## config.mk

```make
export PLATFORM = ihp-sg13g2
export DESIGN_NAME = dmem_arbiter
export DESIGN_NICKNAME = d
export VERILOG_FILES = /design/src/rtl/arb_pkg.sv /design/src/rtl/arb_lock_fsm.sv /design/src/rtl/dmem_arbiter.sv
export SDC_FILE = /design/constraint.sdc
export NUM_CORES = 1
export LEC_CHECK = 0
export BUFFER_PORTS_ARGS = -buffer_cell sg13g2_buf_4
export CORE_ASPECT_RATIO = 1.25
export CORE_MARGIN = 20
export CORE_UTILIZATION = 44
export CTS_CLUSTER_DIAMETER = 40
export DETAILED_ROUTE_END_ITERATION = 8
export PLACE_DENSITY = 0.85
export SYNTH_ARGS = -nofsm -noshare
export SYNTH_HDL_FRONTEND = slang
export SYNTH_SLANG_ARGS = --single-unit
```

## constraint.sdc

```tcl
create_clock -name clk -period 3.5 [get_ports clk]
set_input_delay 0.35 -clock clk [delete_from_list [all_inputs] [get_ports clk]]
set_output_delay 0.35 -clock clk [all_outputs]
set_load 0.05 [all_outputs]
```

## src/rtl/arb_pkg.sv

```systemverilog
// Shared definitions for the data-memory arbiter: lock FSM state encoding,
// requester indices and default fairness/burst limits.
package arb_pkg;

   typedef enum logic {
      S_CPU  = 1'b0,
      S_LOCK = 1'b1
   } arb_state_t;

   localparam int REQ_CPU = 0;
   localparam int REQ_DMA = 1;

   localparam int STREAK_MAX_DEF = 4;
   localparam int BURST_MAX_DEF  = 8;

endpackage

```

## src/rtl/arb_lock_fsm.sv

```systemverilog
// Grant qualifier logic for the data-memory arbiter. Holds the lock state,
// the beat count of a locked DMA burst and the CPU streak counter that
// forces a DMA slot when the DMA has been waiting too long.
module arb_lock_fsm
   import arb_pkg::*;
#(
   parameter int STREAK_MAX = STREAK_MAX_DEF,
   parameter int BURST_MAX  = BURST_MAX_DEF
) (
   input  logic clk,
   input  logic rst,
   input  logic cpu_req,
   input  logic dma_req,
   input  logic dma_lock,
   output logic dma_gnt,
   output logic gnt_cpu
);

   localparam bit CAN_LOCK = (BURST_MAX > 1);

   arb_state_t state;
   arb_state_t state_next;
   logic [3:0] streak;
   logic [3:0] streak_next;
   logic [7:0] beats;
   logic [7:0] beats_next;
   logic       streak_full;
   logic       burst_last;

   assign streak_full = (streak == 4'(STREAK_MAX));
   assign burst_last  = (({1'b0, beats} + 9'd1) == 9'(BURST_MAX));

   // Grant decision: CPU wins by default, DMA wins when the CPU is idle, when the CPU streak is exhausted, or always while locked
   always_comb begin
      dma_gnt = 1'b0;
      gnt_cpu = 1'b0;
      if (rst) begin
         case (state)
            S_CPU: begin
               dma_gnt = dma_req && (!cpu_req || streak_full);
               gnt_cpu = cpu_req && !dma_gnt;
            end
            S_LOCK: begin
               dma_gnt = dma_req;
               gnt_cpu = 1'b0;
            end
            default: begin
               dma_gnt = 1'b0;
               gnt_cpu = 1'b0;
            end
         endcase
      end
   end

   // Next lock state and beat count; a dropped request or the final allowed beat ends the burst
   always_comb begin
      state_next = state;
      beats_next = beats;
      case (state)
         S_CPU: begin
            if (dma_gnt && dma_lock && CAN_LOCK) begin
               state_next = S_LOCK;
               beats_next = 8'd1;
            end
         end
         S_LOCK: begin
            if (!dma_req || !dma_lock || burst_last) begin
               state_next = S_CPU;
               beats_next = 8'd0;
            end else begin
               beats_next = beats + 8'd1;
            end
         end
         default: begin
            state_next = S_CPU;
            beats_next = 8'd0;
         end
      endcase
   end

   // Streak counts CPU grants taken while the DMA waits; any DMA grant or idle DMA clears it
   always_comb begin
      streak_next = streak;
      if (dma_gnt || !dma_req) begin
         streak_next = 4'd0;
      end else if (gnt_cpu && !streak_full) begin
         streak_next = streak + 4'd1;
      end
   end

   // State register; reset abandons any burst in progress
   always_ff @(posedge clk) begin
      if (!rst) begin
         state  <= S_CPU;
         streak <= 4'd0;
         beats  <= 8'd0;
      end else begin
         state  <= state_next;
         streak <= streak_next;
         beats  <= beats_next;
      end
   end

endmodule

```

## src/rtl/dmem_arbiter.sv

```systemverilog
// Data-memory port arbiter between the CPU MEM stage and a DMA/loader master.
// Optional performance counters are built when ARB_PERF_CNT_EN is defined;
// otherwise the perf ports read 0 and no counter flops exist.
module dmem_arbiter
   import arb_pkg::*;
#(
   parameter int ADDR_W     = 32,
   parameter int DATA_W     = 32,
   parameter int STREAK_MAX = STREAK_MAX_DEF,
   parameter int BURST_MAX  = BURST_MAX_DEF
) (
   input  logic              clk,
   input  logic              rst,
   input  logic              cpu_rd,
   input  logic              cpu_wr,
   input  logic [ADDR_W-1:0] cpu_addr,
   input  logic [DATA_W-1:0] cpu_wdata,
   output logic [DATA_W-1:0] cpu_rdata,
   output logic              cpu_stall,
   input  logic              dma_req,
   input  logic              dma_we,
   input  logic              dma_lock,
   input  logic [ADDR_W-1:0] dma_addr,
   input  logic [DATA_W-1:0] dma_wdata,
   output logic              dma_gnt,
   output logic [DATA_W-1:0] dma_rdata,
   output logic              dma_rvalid,
   output logic              mem_rd,
   output logic              mem_wr,
   output logic [ADDR_W-1:0] mem_addr,
   output logic [DATA_W-1:0] mem_wdata,
   input  logic [DATA_W-1:0] mem_rdata,
   output logic [31:0]       perf_stall_cnt,
   output logic [31:0]       perf_dma_cnt
);

   logic       cpu_req;
   logic       cpu_read;
   logic       gnt_cpu;
   logic       dma_read_gnt;
   logic [1:0] owner;

   assign cpu_req  = cpu_rd | cpu_wr;
   assign cpu_read = cpu_rd && !cpu_wr;

   arb_lock_fsm #(
      .STREAK_MAX(STREAK_MAX),
      .BURST_MAX (BURST_MAX)
   ) u_lock_fsm (
      .clk     (clk),
      .rst     (rst),
      .cpu_req (cpu_req),
      .dma_req (dma_req),
      .dma_lock(dma_lock),
      .dma_gnt (dma_gnt),
      .gnt_cpu (gnt_cpu)
   );

   assign owner[REQ_CPU] = gnt_cpu;
   assign owner[REQ_DMA] = dma_gnt;

   assign cpu_stall    = rst && cpu_req && !gnt_cpu;
   assign cpu_rdata    = (owner[REQ_CPU] && cpu_read) ? mem_rdata : '0;
   assign dma_read_gnt = owner[REQ_DMA] && !dma_we;

   // Memory port mux: the granted requester drives the port, an idle port is driven to zero
   always_comb begin
      mem_rd    = 1'b0;
      mem_wr    = 1'b0;
      mem_addr  = '0;
      mem_wdata = '0;
      if (owner[REQ_DMA]) begin
         mem_rd    = !dma_we;
         mem_wr    = dma_we;
         mem_addr  = dma_addr;
         mem_wdata = dma_wdata;
      end else if (owner[REQ_CPU]) begin
         mem_rd    = cpu_read;
         mem_wr    = cpu_wr;
         mem_addr  = cpu_addr;
         mem_wdata = cpu_wdata;
      end
   end

   // DMA read data is captured at the grant edge and held until the next granted read
   always_ff @(posedge clk) begin
      if (!rst) begin
         dma_rvalid <= 1'b0;
         dma_rdata  <= '0;
      end else begin
         dma_rvalid <= dma_read_gnt;
         if (dma_read_gnt) begin
            dma_rdata <= mem_rdata;
         end
      end
   end

`ifdef ARB_PERF_CNT_EN
   logic [31:0] stall_cnt;
   logic [31:0] dma_cnt;

   // Free-running wrapping counters of CPU stall cycles and DMA beats
   always_ff @(posedge clk) begin
      if (!rst) begin
         stall_cnt <= 32'd0;
         dma_cnt   <= 32'd0;
      end else begin
         if (cpu_stall) begin
            stall_cnt <= stall_cnt + 32'd1;
         end
         if (dma_gnt) begin
            dma_cnt <= dma_cnt + 32'd1;
         end
      end
   end

   assign perf_stall_cnt = stall_cnt;
   assign perf_dma_cnt   = dma_cnt;
`else
   assign perf_stall_cnt = 32'd0;
   assign perf_dma_cnt   = 32'd0;
`endif

endmodule

```

* Yosys cells after proc, flatten, opt, wreduce, memory -nomap -nowiden
Index checks and enable logic that the tools add are counted.
** Cells by class
- Add/subtract/negate cells :: 3
- Eq/ne operators :: 3
- Muxes and demuxes :: 19
- Bitwise logic cells :: 3
- Reductions and logical operators :: 22
** Operators by type and width (count)
- $mux 32 :: 5
- $mux 8 :: 2
- $pmux 8 s2 :: 1
- $add 8x1->9 const B :: 1
- $eq 9x4->1 const B :: 1
- $logic_and 1x1->1 :: 9
- $add 8x1->8 const B :: 1
- $logic_not 1->1 :: 8
- $mux 1 :: 8
- $pmux 1 s2 :: 3
- $add 4x1->4 const B :: 1
- $eq 4x3->1 const B :: 1
- $logic_or 1x1->1 :: 4
- $ne 2x1->1 const B :: 1
- $not 1->1 :: 2
- $reduce_or 2->1 :: 1
- $or 1x1->1 :: 1
** Word-level totals
- Flip-flop bits (word level) :: 46
- Input port bits :: 167
- Output and inout port bits :: 197

* Depth between registers and ports, before layout
Gate-level depths: netlist (run 1).
- Depth in word-level cells :: 10
- Depth in mapped cells :: 8
- Mapped depth without buffers :: 5

* Hierarchy
From an unflattened synthesis (run 1), not the netlist that was laid out.
** Second synthesis, totals
- Cells, all modules :: 593
- Area, all modules :: 7221.3 um^2
** Modules (own cells, without submodules)
- dmem_arbiter :: instances 1, cells each 497, area an instance 5782.5 um^2, sequential area each 1616.6 um^2
- arb_lock_fsm :: instances 1, cells each 96, area an instance 1438.8 um^2, sequential area each 636.9 um^2

* Least setup slack after synthesis (run 1)
No wires, ideal clock.
- Path type :: in2out
- Start point :: input port cpu_rd
- End point :: output port mem_addr[23]
- Arrival time :: 1.299 ns
- Required time :: 3.150 ns
- Setup slack :: 1.851 ns
- Stages on the path :: 7
- Cell sequence :: inv_1 -> a221oi_1 -> buf_4 -> nor2_2 -> buf_1 -> and2_1 -> a21o_1
** RTL lines
- from (decl) :: line dmem_arbiter.sv:14 : input logic cpu_rd,
- $or 1x1->1 :: line dmem_arbiter.sv:43 : assign cpu_req = cpu_rd | cpu_wr;
- $logic_not 1->1 :: line arb_lock_fsm.sv:40 : dma_gnt = dma_req && (!cpu_req || streak_full);
- $logic_or 1x1->1 :: line arb_lock_fsm.sv:40
- $logic_and 1x1->1 :: line arb_lock_fsm.sv:40
- $pmux 1 s2 :: line arb_lock_fsm.sv:38 : case (state)
- $mux 1 :: line arb_lock_fsm.sv:37 : if (rst) begin
- named net dma_gnt :: line dmem_arbiter.sv:25 : output logic dma_gnt,
- $mux 32 :: line dmem_arbiter.sv:72 : if (owner[REQ_DMA]) begin
- to (decl) :: line dmem_arbiter.sv:30 : output logic [ADDR_W-1:0] mem_addr,
The timed path passes the listed nets, and every way through them passes these cells.

* Final worst setup path (run 1)
- Start point :: register u_lock_fsm.streak[0]
- End point :: output port cpu_rdata[16]
** Between the ends
- Longest elaborated chain between the ends :: 9
** Ends and longest elaborated chain
- from (decl) :: line arb_lock_fsm.sv:23 : logic [3:0] streak;
- from (signal assigned) :: line arb_lock_fsm.sv:99 : streak <= streak_next;
- $eq 4x3->1 :: line arb_lock_fsm.sv:30 : assign streak_full = (streak == 4'(STREAK_MAX));
- $logic_or 1x1->1 :: line arb_lock_fsm.sv:40
- $logic_and 1x1->1 :: line arb_lock_fsm.sv:40
- $logic_not 1->1 :: line arb_lock_fsm.sv:41 : gnt_cpu = cpu_req && !dma_gnt;
- $logic_and 1x1->1 :: line arb_lock_fsm.sv:41
- $pmux 1 s2 :: line arb_lock_fsm.sv:38
- $mux 1 :: line arb_lock_fsm.sv:37
- $logic_and 1x1->1 :: line dmem_arbiter.sv:63 : assign cpu_rdata = (owner[REQ_CPU] && cpu_read) ? mem_rdata : '0;
- $mux 32 :: line dmem_arbiter.sv:63
- to (decl) :: line dmem_arbiter.sv:18 : output logic [DATA_W-1:0] cpu_rdata,
No other way between the ends.

==> results.toml, run 1 <==
[power]
p_seq_share_pct = 52.2
combPwrFrac_pct = 32.7
switchingPower_mw = 0.3809
vdd_ir_drop_max_uv = 1654
p_int_mw = 0.9994
power_leakage_nw = 281.3
power_density_mw_per_mm2 = 124.4
p_total_mw = 1.381
switching_share_pct = 27.59
clkPwrFrac_pct = 15.1

[setup_path]
cp.arrival_ns = 1.86
startpoint_type = "flip-flop"
critPathRequiredTime_ns = 3.15
regToRegSetupSlack_ns = 1.72
path_class = "flip-flop to primary output"
end_kind = "primary output"
reg2reg_to = "dma_rdata[21]"
r2r_start = "u_lock_fsm.streak[0]"
crit_path_max_fanout = 8
rr_worst_depth = 8

[synth]
yosysTopAreaCell = "dfrbpq_1"
synth_cells = 443
synth-main-ff-cell = "dfrbpq_1"
avgSynthCellArea_sq_um = 14.47
synth-seq-cells = 46
syn_area_sq_mm = 0.006408
yosysSeqAreaShare_pct = 35.16
synth_top_area_share_pct = 35.16
yosysMostFrequentCell = "and2_1"
synth_warnings = 1
yosys-top-cells-area = "dfrbpq_1 (35%), and2_1 (19%), a21o_1 (13%)"
synth_commonest_cells = "and2_1 (134), buf_1 (74), a21o_1 (66)"
ys_types = 32

[global_routing]
grt_pass1_vias = 4030
grt_max_degree = 9
antenna_found_initial = 0
grt_usage_pct = 13.26
grt-ovfl-total = 0
grt_pass1_wl_mm = 35.66

[clocking]
root_buffer = "buf_4"
cts_resized = 0
cts_tree = "done"
post-cts-setup-buffers = 0
clk_path_buf_depth = 2
path_clk_slew_ns = 0.04
clkLatencyLatePin_ns = 0.23
clock_sinks = 46
h-tree-depth = 3
numCtsBuffers = 9
ctsHoldBuffers = 0

[outcome]
status = "finished clean"

[floorplan]
start_util_pct = 46.38
die_x_um = 147.9
die_h_um = 174.9
core_area_sq_mm = 0.01382
taps = 0
die-area_sq_mm = 0.02588
pin_count = 364
rows = 34

[place]
io_buffers = 299
gp_congestion = 0.7823
dpl.hpwl_mm = 23.34

[timing]
rsz0062_at_grt = "no"
min_period_ns = 2.211
fmax_mhz = 452.3
tightest_slew_ns = 0.2931
drv_fanout = 0
drv_slew = 0
fin_crit_sh_pct = 63.17
slew_headroom_pct = 88.31
fin_setup_tns_ns = 0
hold_violations = 0
setup_viol = 0
skew_ns = 0.006072

[routing]
wl_per_cell_um = 31.76
vias_per_cell = 4.817
drc = 0
drt_wl_total_mm = 25.50
drtIter0Drc = 217
drt_pass1_iterations = 5
antenna_left = 0
num_vias = 3868

[cells_and_area]
multi_input_area_sq_mm = 0.003270
finish.utilization_pct = 80.33
final_layout_size_suffix_gt1_share_pct = 39.10
antenna_cells = 0
regArea_sq_mm = 0.002253
area_growth_syn_to_layout_pct = 73.22
finalNetCount = 970
fill_cells = 571

[run]
drv_cap = 0

[min_path]
hold_path_depth = 3
hp-class = "input pin to flip-flop"
hold_path_end = "u_lock_fsm.state"
hold_path.startpoint = "rst"
## cells in the final DEF, fill, tap and decap left out, types with 7 or more instances in the layout
cell type | netlist | final
tielo | 1 | 64
and2_1 | 134 | 134
mux2_1 | 32 | 32
buf_4 | 3 | 308
inv_1 | 6 | 8
dfrbpq_1 | 46 | 46
xnor2_1 | 7 | 7
buf_1 | 74 | 35
a21o_1 | 66 | 66
tiehi | 1 | 46
nor2_1 | 10 | 10
## how the worst max path moves through the flow
stage                          from             to  slack, ns  cells past startpoint
2_1_floorplan                cpu_rd   mem_addr[23]       1.85                      7
3_3_place_gp                    rst  cpu_rdata[10]       1.53                      9
3_5_place_dp                    rst  cpu_rdata[16]       1.46                      9
4_1_cts        u_lock_fsm.streak[0]  cpu_rdata[16]       1.27                      9
5_1_grt        u_lock_fsm.streak[0]  cpu_rdata[15]       1.10                      9
6_report       u_lock_fsm.streak[0]  cpu_rdata[16]       1.29                      9
## worst max-delay path: stages (launching register included)
cell,delay (ns)
dfrbpq_1,0.23
nor2_1,0.08
and2_1,0.09
a21o_1,0.15
nor4_2,0.25
buf_1,0.21
buf_1,0.17
buf_1,0.19
and2_1,0.13
buf_4,0.12
## stage by stage
step           hold slack, ns  instance area, sq um  cells  worst slack [ns]
6_report               0.2924                 11100    803             1.289
5_1_grt                0.2707                 11100    803             1.103
4_1_cts                0.2853                 11100    803             1.274
3_5_place_dp           0.3155                 10960    792             1.464
3_3_place_gp           0.2978                 10960    792             1.530
2_1_floorplan          0.2808                  7192    551             1.851
## layer usage
layer / wire length [um] / GRT usage (%)
Metal5: 25 / 0
Metal4: 724 / 0.1769
Metal3: 12970 / 23.06
Metal2: 11790 / 30.57
## cells by family after synthesis
| logic type | count (synthesis) | synth area share [%] |
|---|---|---|
| AND/OR/NAND/NOR | 178 | 25.42 |
| other | 2 | 0.2265 |
| multiplexers | 32 | 9.060 |
| buffers and inverters | 100 | 13.59 |
| AO/OA/AOI/OAI | 77 | 14.72 |
| XOR/XNOR | 8 | 1.812 |
| flip-flops | 46 | 35.16 |
## power by group through the flow
stage / clock network [mW] / logic [mW] / registers, mW
after floorplan: 0 / 0.256 / 0.736
after global placement: 0 / 0.440 / 0.729
after detailed placement: 0 / 0.445 / 0.729
after CTS: 0.214 / 0.446 / 0.720
after global routing: 0.235 / 0.473 / 0.719
final: 0.209 / 0.452 / 0.720
## area by class of cell
| cell class | instances | share of cell area (%) |
|---|---|---|
| repair buffers | 334 | 41.39 |
| multi-input cells | 295 | 29.45 |
| flip-flops and latches | 46 | 20.30 |
| tie cells | 110 | 7.192 |
| clock buffers | 9 | 1.177 |
| inverters | 7 | 0.3923 |
| clock inverters | 2 | 0.09807 |
## flip-flops by register name, indices dropped and copies added (netlist names)
signal             flops
u_lock_fsm.state       1
u_lock_fsm.beats       8
u_lock_fsm.streak      4
dma_rdata             32
dma_rvalid             1
Note: power is estimated with default switching activity, not from simulation.
==> inputs of run 2 (changes only) <==
- CORE_UTILIZATION: 44 -> 37
- PLACE_DENSITY: 0.85 -> 0.76
- clock period: 3.5 -> 2 ns (I/O delays scaled with it)
==> results.toml, run 2 (synthesized netlist as in run 1, its figures left out) <==
[timing]
fin_setup_tns_ns = 0
hold_violations = 0
fin_ws_ns = 0.2156
rsz0062_at_grt = "no"
min_period_ns = 1.784
fmax_mhz = 560.4
tightest_slew_ns = 0.3989
slew_headroom_pct = 84.09
hold_ws_ns = 0.1911
fin_crit_sh_pct = 89.22
setup_viol = 0
skew_ns = 0.003045
drv_slew = 0
drv_fanout = 0

[place]
place_ws_ns = 0.4153
placed_cells = 797
gp_congestion = 0.7056
io_buffers = 299
place_area_sq_mm = 0.01102
dpl.hpwl_mm = 22.33

[global_routing]
metal3_usage_pct = 20.40
grt_pass1_vias = 4072
antenna_found_initial = 0
grt_busiest_layer = "Metal2"
grt_pass1_wl_mm = 34.05
grt_use_metal4_pct = 0.06268
grt_usage_pct = 11.00
grt-ovfl-total = 0
grt_max_degree = 9
grtUsagemetal2_pct = 23.82

[routing]
wl_metal3_mm = 13.12
drtIter0Drc = 175
metal2_length_mm = 10.94
antenna_left = 0
drt_wl_total_mm = 24.35
wl_per_cell_um = 30.14
dr_wl_metal4_um = 290
drc = 0
drt_pass1_iterations = 4
vias_per_cell = 4.577
num_vias = 3698

[cells_and_area]
top_regs = "dma_rdata x32, u_lock_fsm.beats x8, u_lock_fsm.streak x4"
regMostFlops = "dma_rdata"
final_common_cell = "buf_4"
fin_cells = 808
finalNetCount = 975
antenna_cells = 0
area_growth_syn_to_layout_pct = 75.37
largest_reg_flops = 32
final_layout_size_suffix_gt1_share_pct = 39.23
finish.utilization_pct = 66.80
stdcell_area_sq_mm = 0.01124
final_cell_mix = "buf_4 (299), and2_1 (134), a21o_1 (66), tielo (64)"

[setup_path]
startpoint_type = "flip-flop"
critPathRequiredTime_ns = 1.80
cp.arrival_ns = 1.58
path_class = "flip-flop to primary output"
crit_path_max_fanout = 8
end_kind = "primary output"

[floorplan]
start_util_pct = 38.09
die_h_um = 187.1
taps = 0
rows = 38
die_x_um = 157.7
pin_count = 364
die-area_sq_mm = 0.02951
core_area_sq_mm = 0.01682

[power]
power_leakage_nw = 454.6
vdd_ir_drop_max_uv = 6401
power_density_mw_per_mm2 = 232.6
p_total_mw = 2.615

[clocking]
root_buffer = "buf_8"
clkLatencyLatePin_ns = 0.17
clk_path_buf_depth = 2
path_clk_slew_ns = 0.03
ctsHoldBuffers = 0
clock_sinks = 46
h-tree-depth = 3
post-cts-setup-buffers = 0
cts_resized = 0
cts_tree = "done"
numCtsBuffers = 9

[outcome]
status = "finished clean"

[min_path]
hp-class = "input pin to flip-flop"

[run]
drv_cap = 0
-- run 2: cell type report --
class                   count  area, sq um
fillers                   845         5585
repair buffers            339         4650
multi-input cells         295         3270
flip-flops and latches     46         2253
tie cells                 110        798.3
clock buffers               9        212.3
inverters                   7        43.55
clock inverters             2        10.89
-- run 2: metal layers --
layer   vias up  share of wire [%]
Metal5        -                  0
Metal4        0                1.2
Metal3       47                 54
Metal2     1616                 45
Metal1     2035                  -
-- run 2: critical path: stages (launching register included) --
cell	delay, ns
dfrbpq_1	0.22
nor2_1	0.07
and2_1	0.09
a21o_1	0.14
nor3_2	0.14
buf_2	0.16
buf_1	0.13
buf_1	0.17
a21o_1	0.15
buf_4	0.13
-- run 2: final timing paths --
kind	cells past startpoint	slack [ns]	to	from
setup reg to reg	6	0.54	dma_rdata[15]	u_lock_fsm.streak[0]
hold reg to reg	2	0.32	u_lock_fsm.beats[2]	u_lock_fsm.beats[2]
setup / recovery	9	0.22	mem_addr[12]	u_lock_fsm.streak[0]
hold / removal	3	0.19	u_lock_fsm.beats[2]	rst
-- run 2: where the power goes --
part           internal [mW]  switching (mW)
registers               1.26         0.00519
logic                  0.328           0.461
clock network          0.333           0.227
==> inputs of run 3 (changes only) <==
- CORE_UTILIZATION: 37 -> 35
- PLACE_DENSITY: 0.76 -> 0.72
- SLEW_MARGIN: unset -> 0
==> results.toml, run 3 (synthesized netlist as in run 1, its figures left out) <==
[power]
p_int_mw = 1.920
power_leakage_nw = 514.8
switching_share_pct = 26.57
clkPwrFrac_pct = 21.5
vdd_ir_drop_max_uv = 4580
combPwrFrac_pct = 30.1
p_seq_share_pct = 48.4
switchingPower_mw = 0.6949
power_density_mw_per_mm2 = 233.3

[setup_path]
cp-startpoint = "u_lock_fsm.streak[0]"
cp.arrival_ns = 1.54
crit_path_max_fanout = 8
end_kind = "primary output"
regToRegSetupSlack_ns = 0.41
startpoint_type = "flip-flop"
critPathRequiredTime_ns = 1.80
r2r_start = "u_lock_fsm.streak[0]"
path_class = "flip-flop to primary output"

[floorplan]
die-area_sq_mm = 0.03080
rows = 39
taps = 0
start_util_pct = 36.08
die_h_um = 191.3
die_x_um = 161.0
pin_count = 364
core_area_sq_mm = 0.01776

[place]
dpl.hpwl_mm = 22.01
gp_congestion = 0.7052
io_buffers = 299

[timing]
fmax_mhz = 573.5
hold_ws_ns = 0.2088
drv_slew = 0
setup_viol = 0
slew_headroom_pct = 86.75
rsz0062_at_grt = "no"
min_period_ns = 1.744
hold_violations = 0
skew_ns = 0.002045
fin_setup_tns_ns = 0
fin_crit_sh_pct = 87.18
drv_fanout = 0
tightest_slew_ns = 0.3322

[clocking]
clock_sinks = 46
clkLatencyLatePin_ns = 0.18
clk_path_buf_depth = 2
h-tree-depth = 3
root_buffer = "buf_8"
cts_tree = "done"
numCtsBuffers = 9
ctsHoldBuffers = 0
path_clk_slew_ns = 0.03
post-cts-setup-buffers = 0
cts_resized = 0

[routing]
wl_per_cell_um = 29.86
drt_pass1_iterations = 4
drc = 0
drtIter0Drc = 118
vias_per_cell = 4.599
drt_wl_total_mm = 24.10
num_vias = 3711
antenna_left = 0

[cells_and_area]
largest_reg_flops = 32
area_growth_syn_to_layout_pct = 74.94
regMostFlops = "dma_rdata"
final_cell_mix = "buf_4 (299), and2_1 (134), a21o_1 (66), tielo (64)"
top_regs = "dma_rdata x32, u_lock_fsm.beats x8, u_lock_fsm.streak x4"
antenna_cells = 0
finalNetCount = 974
final_layout_size_suffix_gt1_share_pct = 38.91
multi_input_area_sq_mm = 0.003270
fill_cells = 920
regArea_sq_mm = 0.002253
final_common_cell = "buf_4"

[min_path]
hold_path.startpoint = "rst"
hp-class = "input pin to flip-flop"

[global_routing]
antenna_found_initial = 0
grt_pass1_wl_mm = 34.11
grt-ovfl-total = 0
grt_pass1_vias = 4121
grt_usage_pct = 10.37
grt_max_degree = 9

[run]
drv_cap = 0

[outcome]
status = "finished clean"
## run 3: worst paths after layout
check        depth (start not counted)                    to
min                                  2   u_lock_fsm.beats[0]
max reg2reg                          7         dma_rdata[16]
max                                  7                mem_rd
min reg2reg                          1  u_lock_fsm.streak[0]
## run 3: routing by layer
layer,share of wire [%],routed length (um),GRT usage [%],vias up
Metal4,0.80,193,0,0
Metal5,0,0,0,-
Metal1,-,-,-,2030
Metal3,55,13320,19.89,32
Metal2,44,10590,21.68,1649
## run 3: critical path: stages, from the launching register on
cell	delay [ns]
dfrbpq_1	0.23
nor2_1	0.07
a221oi_1	0.20
buf_1	0.20
or3_1	0.23
buf_1	0.23
nand2b_1	0.10
buf_4	0.12
## run 3: stage by stage
step                instance area (sq um)  setup WS, ns  total power, mW  instances  util [%]
global placement                    10990        0.4268            2.051        796     61.87
detailed placement                  10990        0.3518            2.057        796     61.87
floorplan                            7192        0.6095            1.737        551         -
finish                              11210        0.2564            2.616        807     63.12
CTS                                 11210        0.2475            2.624        807     63.12
global route                        11210        0.1454            2.701        807     63.12
## run 3: cell type report
cell class / count / share of cell area [%]
flip-flops and latches: 46 / 20.10
tie cells: 110 / 7.121
clock buffers: 9 / 1.894
clock inverters: 2 / 0.09710
repair buffers: 338 / 41.24
multi-input cells: 295 / 29.16
inverters: 7 / 0.3884
## run 3: power groups by stage
| stage | combinational (mW) | clock (mW) | sequential, mW |
|---|---|---|---|
| finish | 0.787 | 0.563 | 1.27 |
| global route | 0.827 | 0.609 | 1.27 |
| CTS | 0.782 | 0.578 | 1.27 |
| detailed placement | 0.780 | 0 | 1.28 |
| global placement | 0.774 | 0 | 1.28 |
| floorplan | 0.448 | 0 | 1.29 |
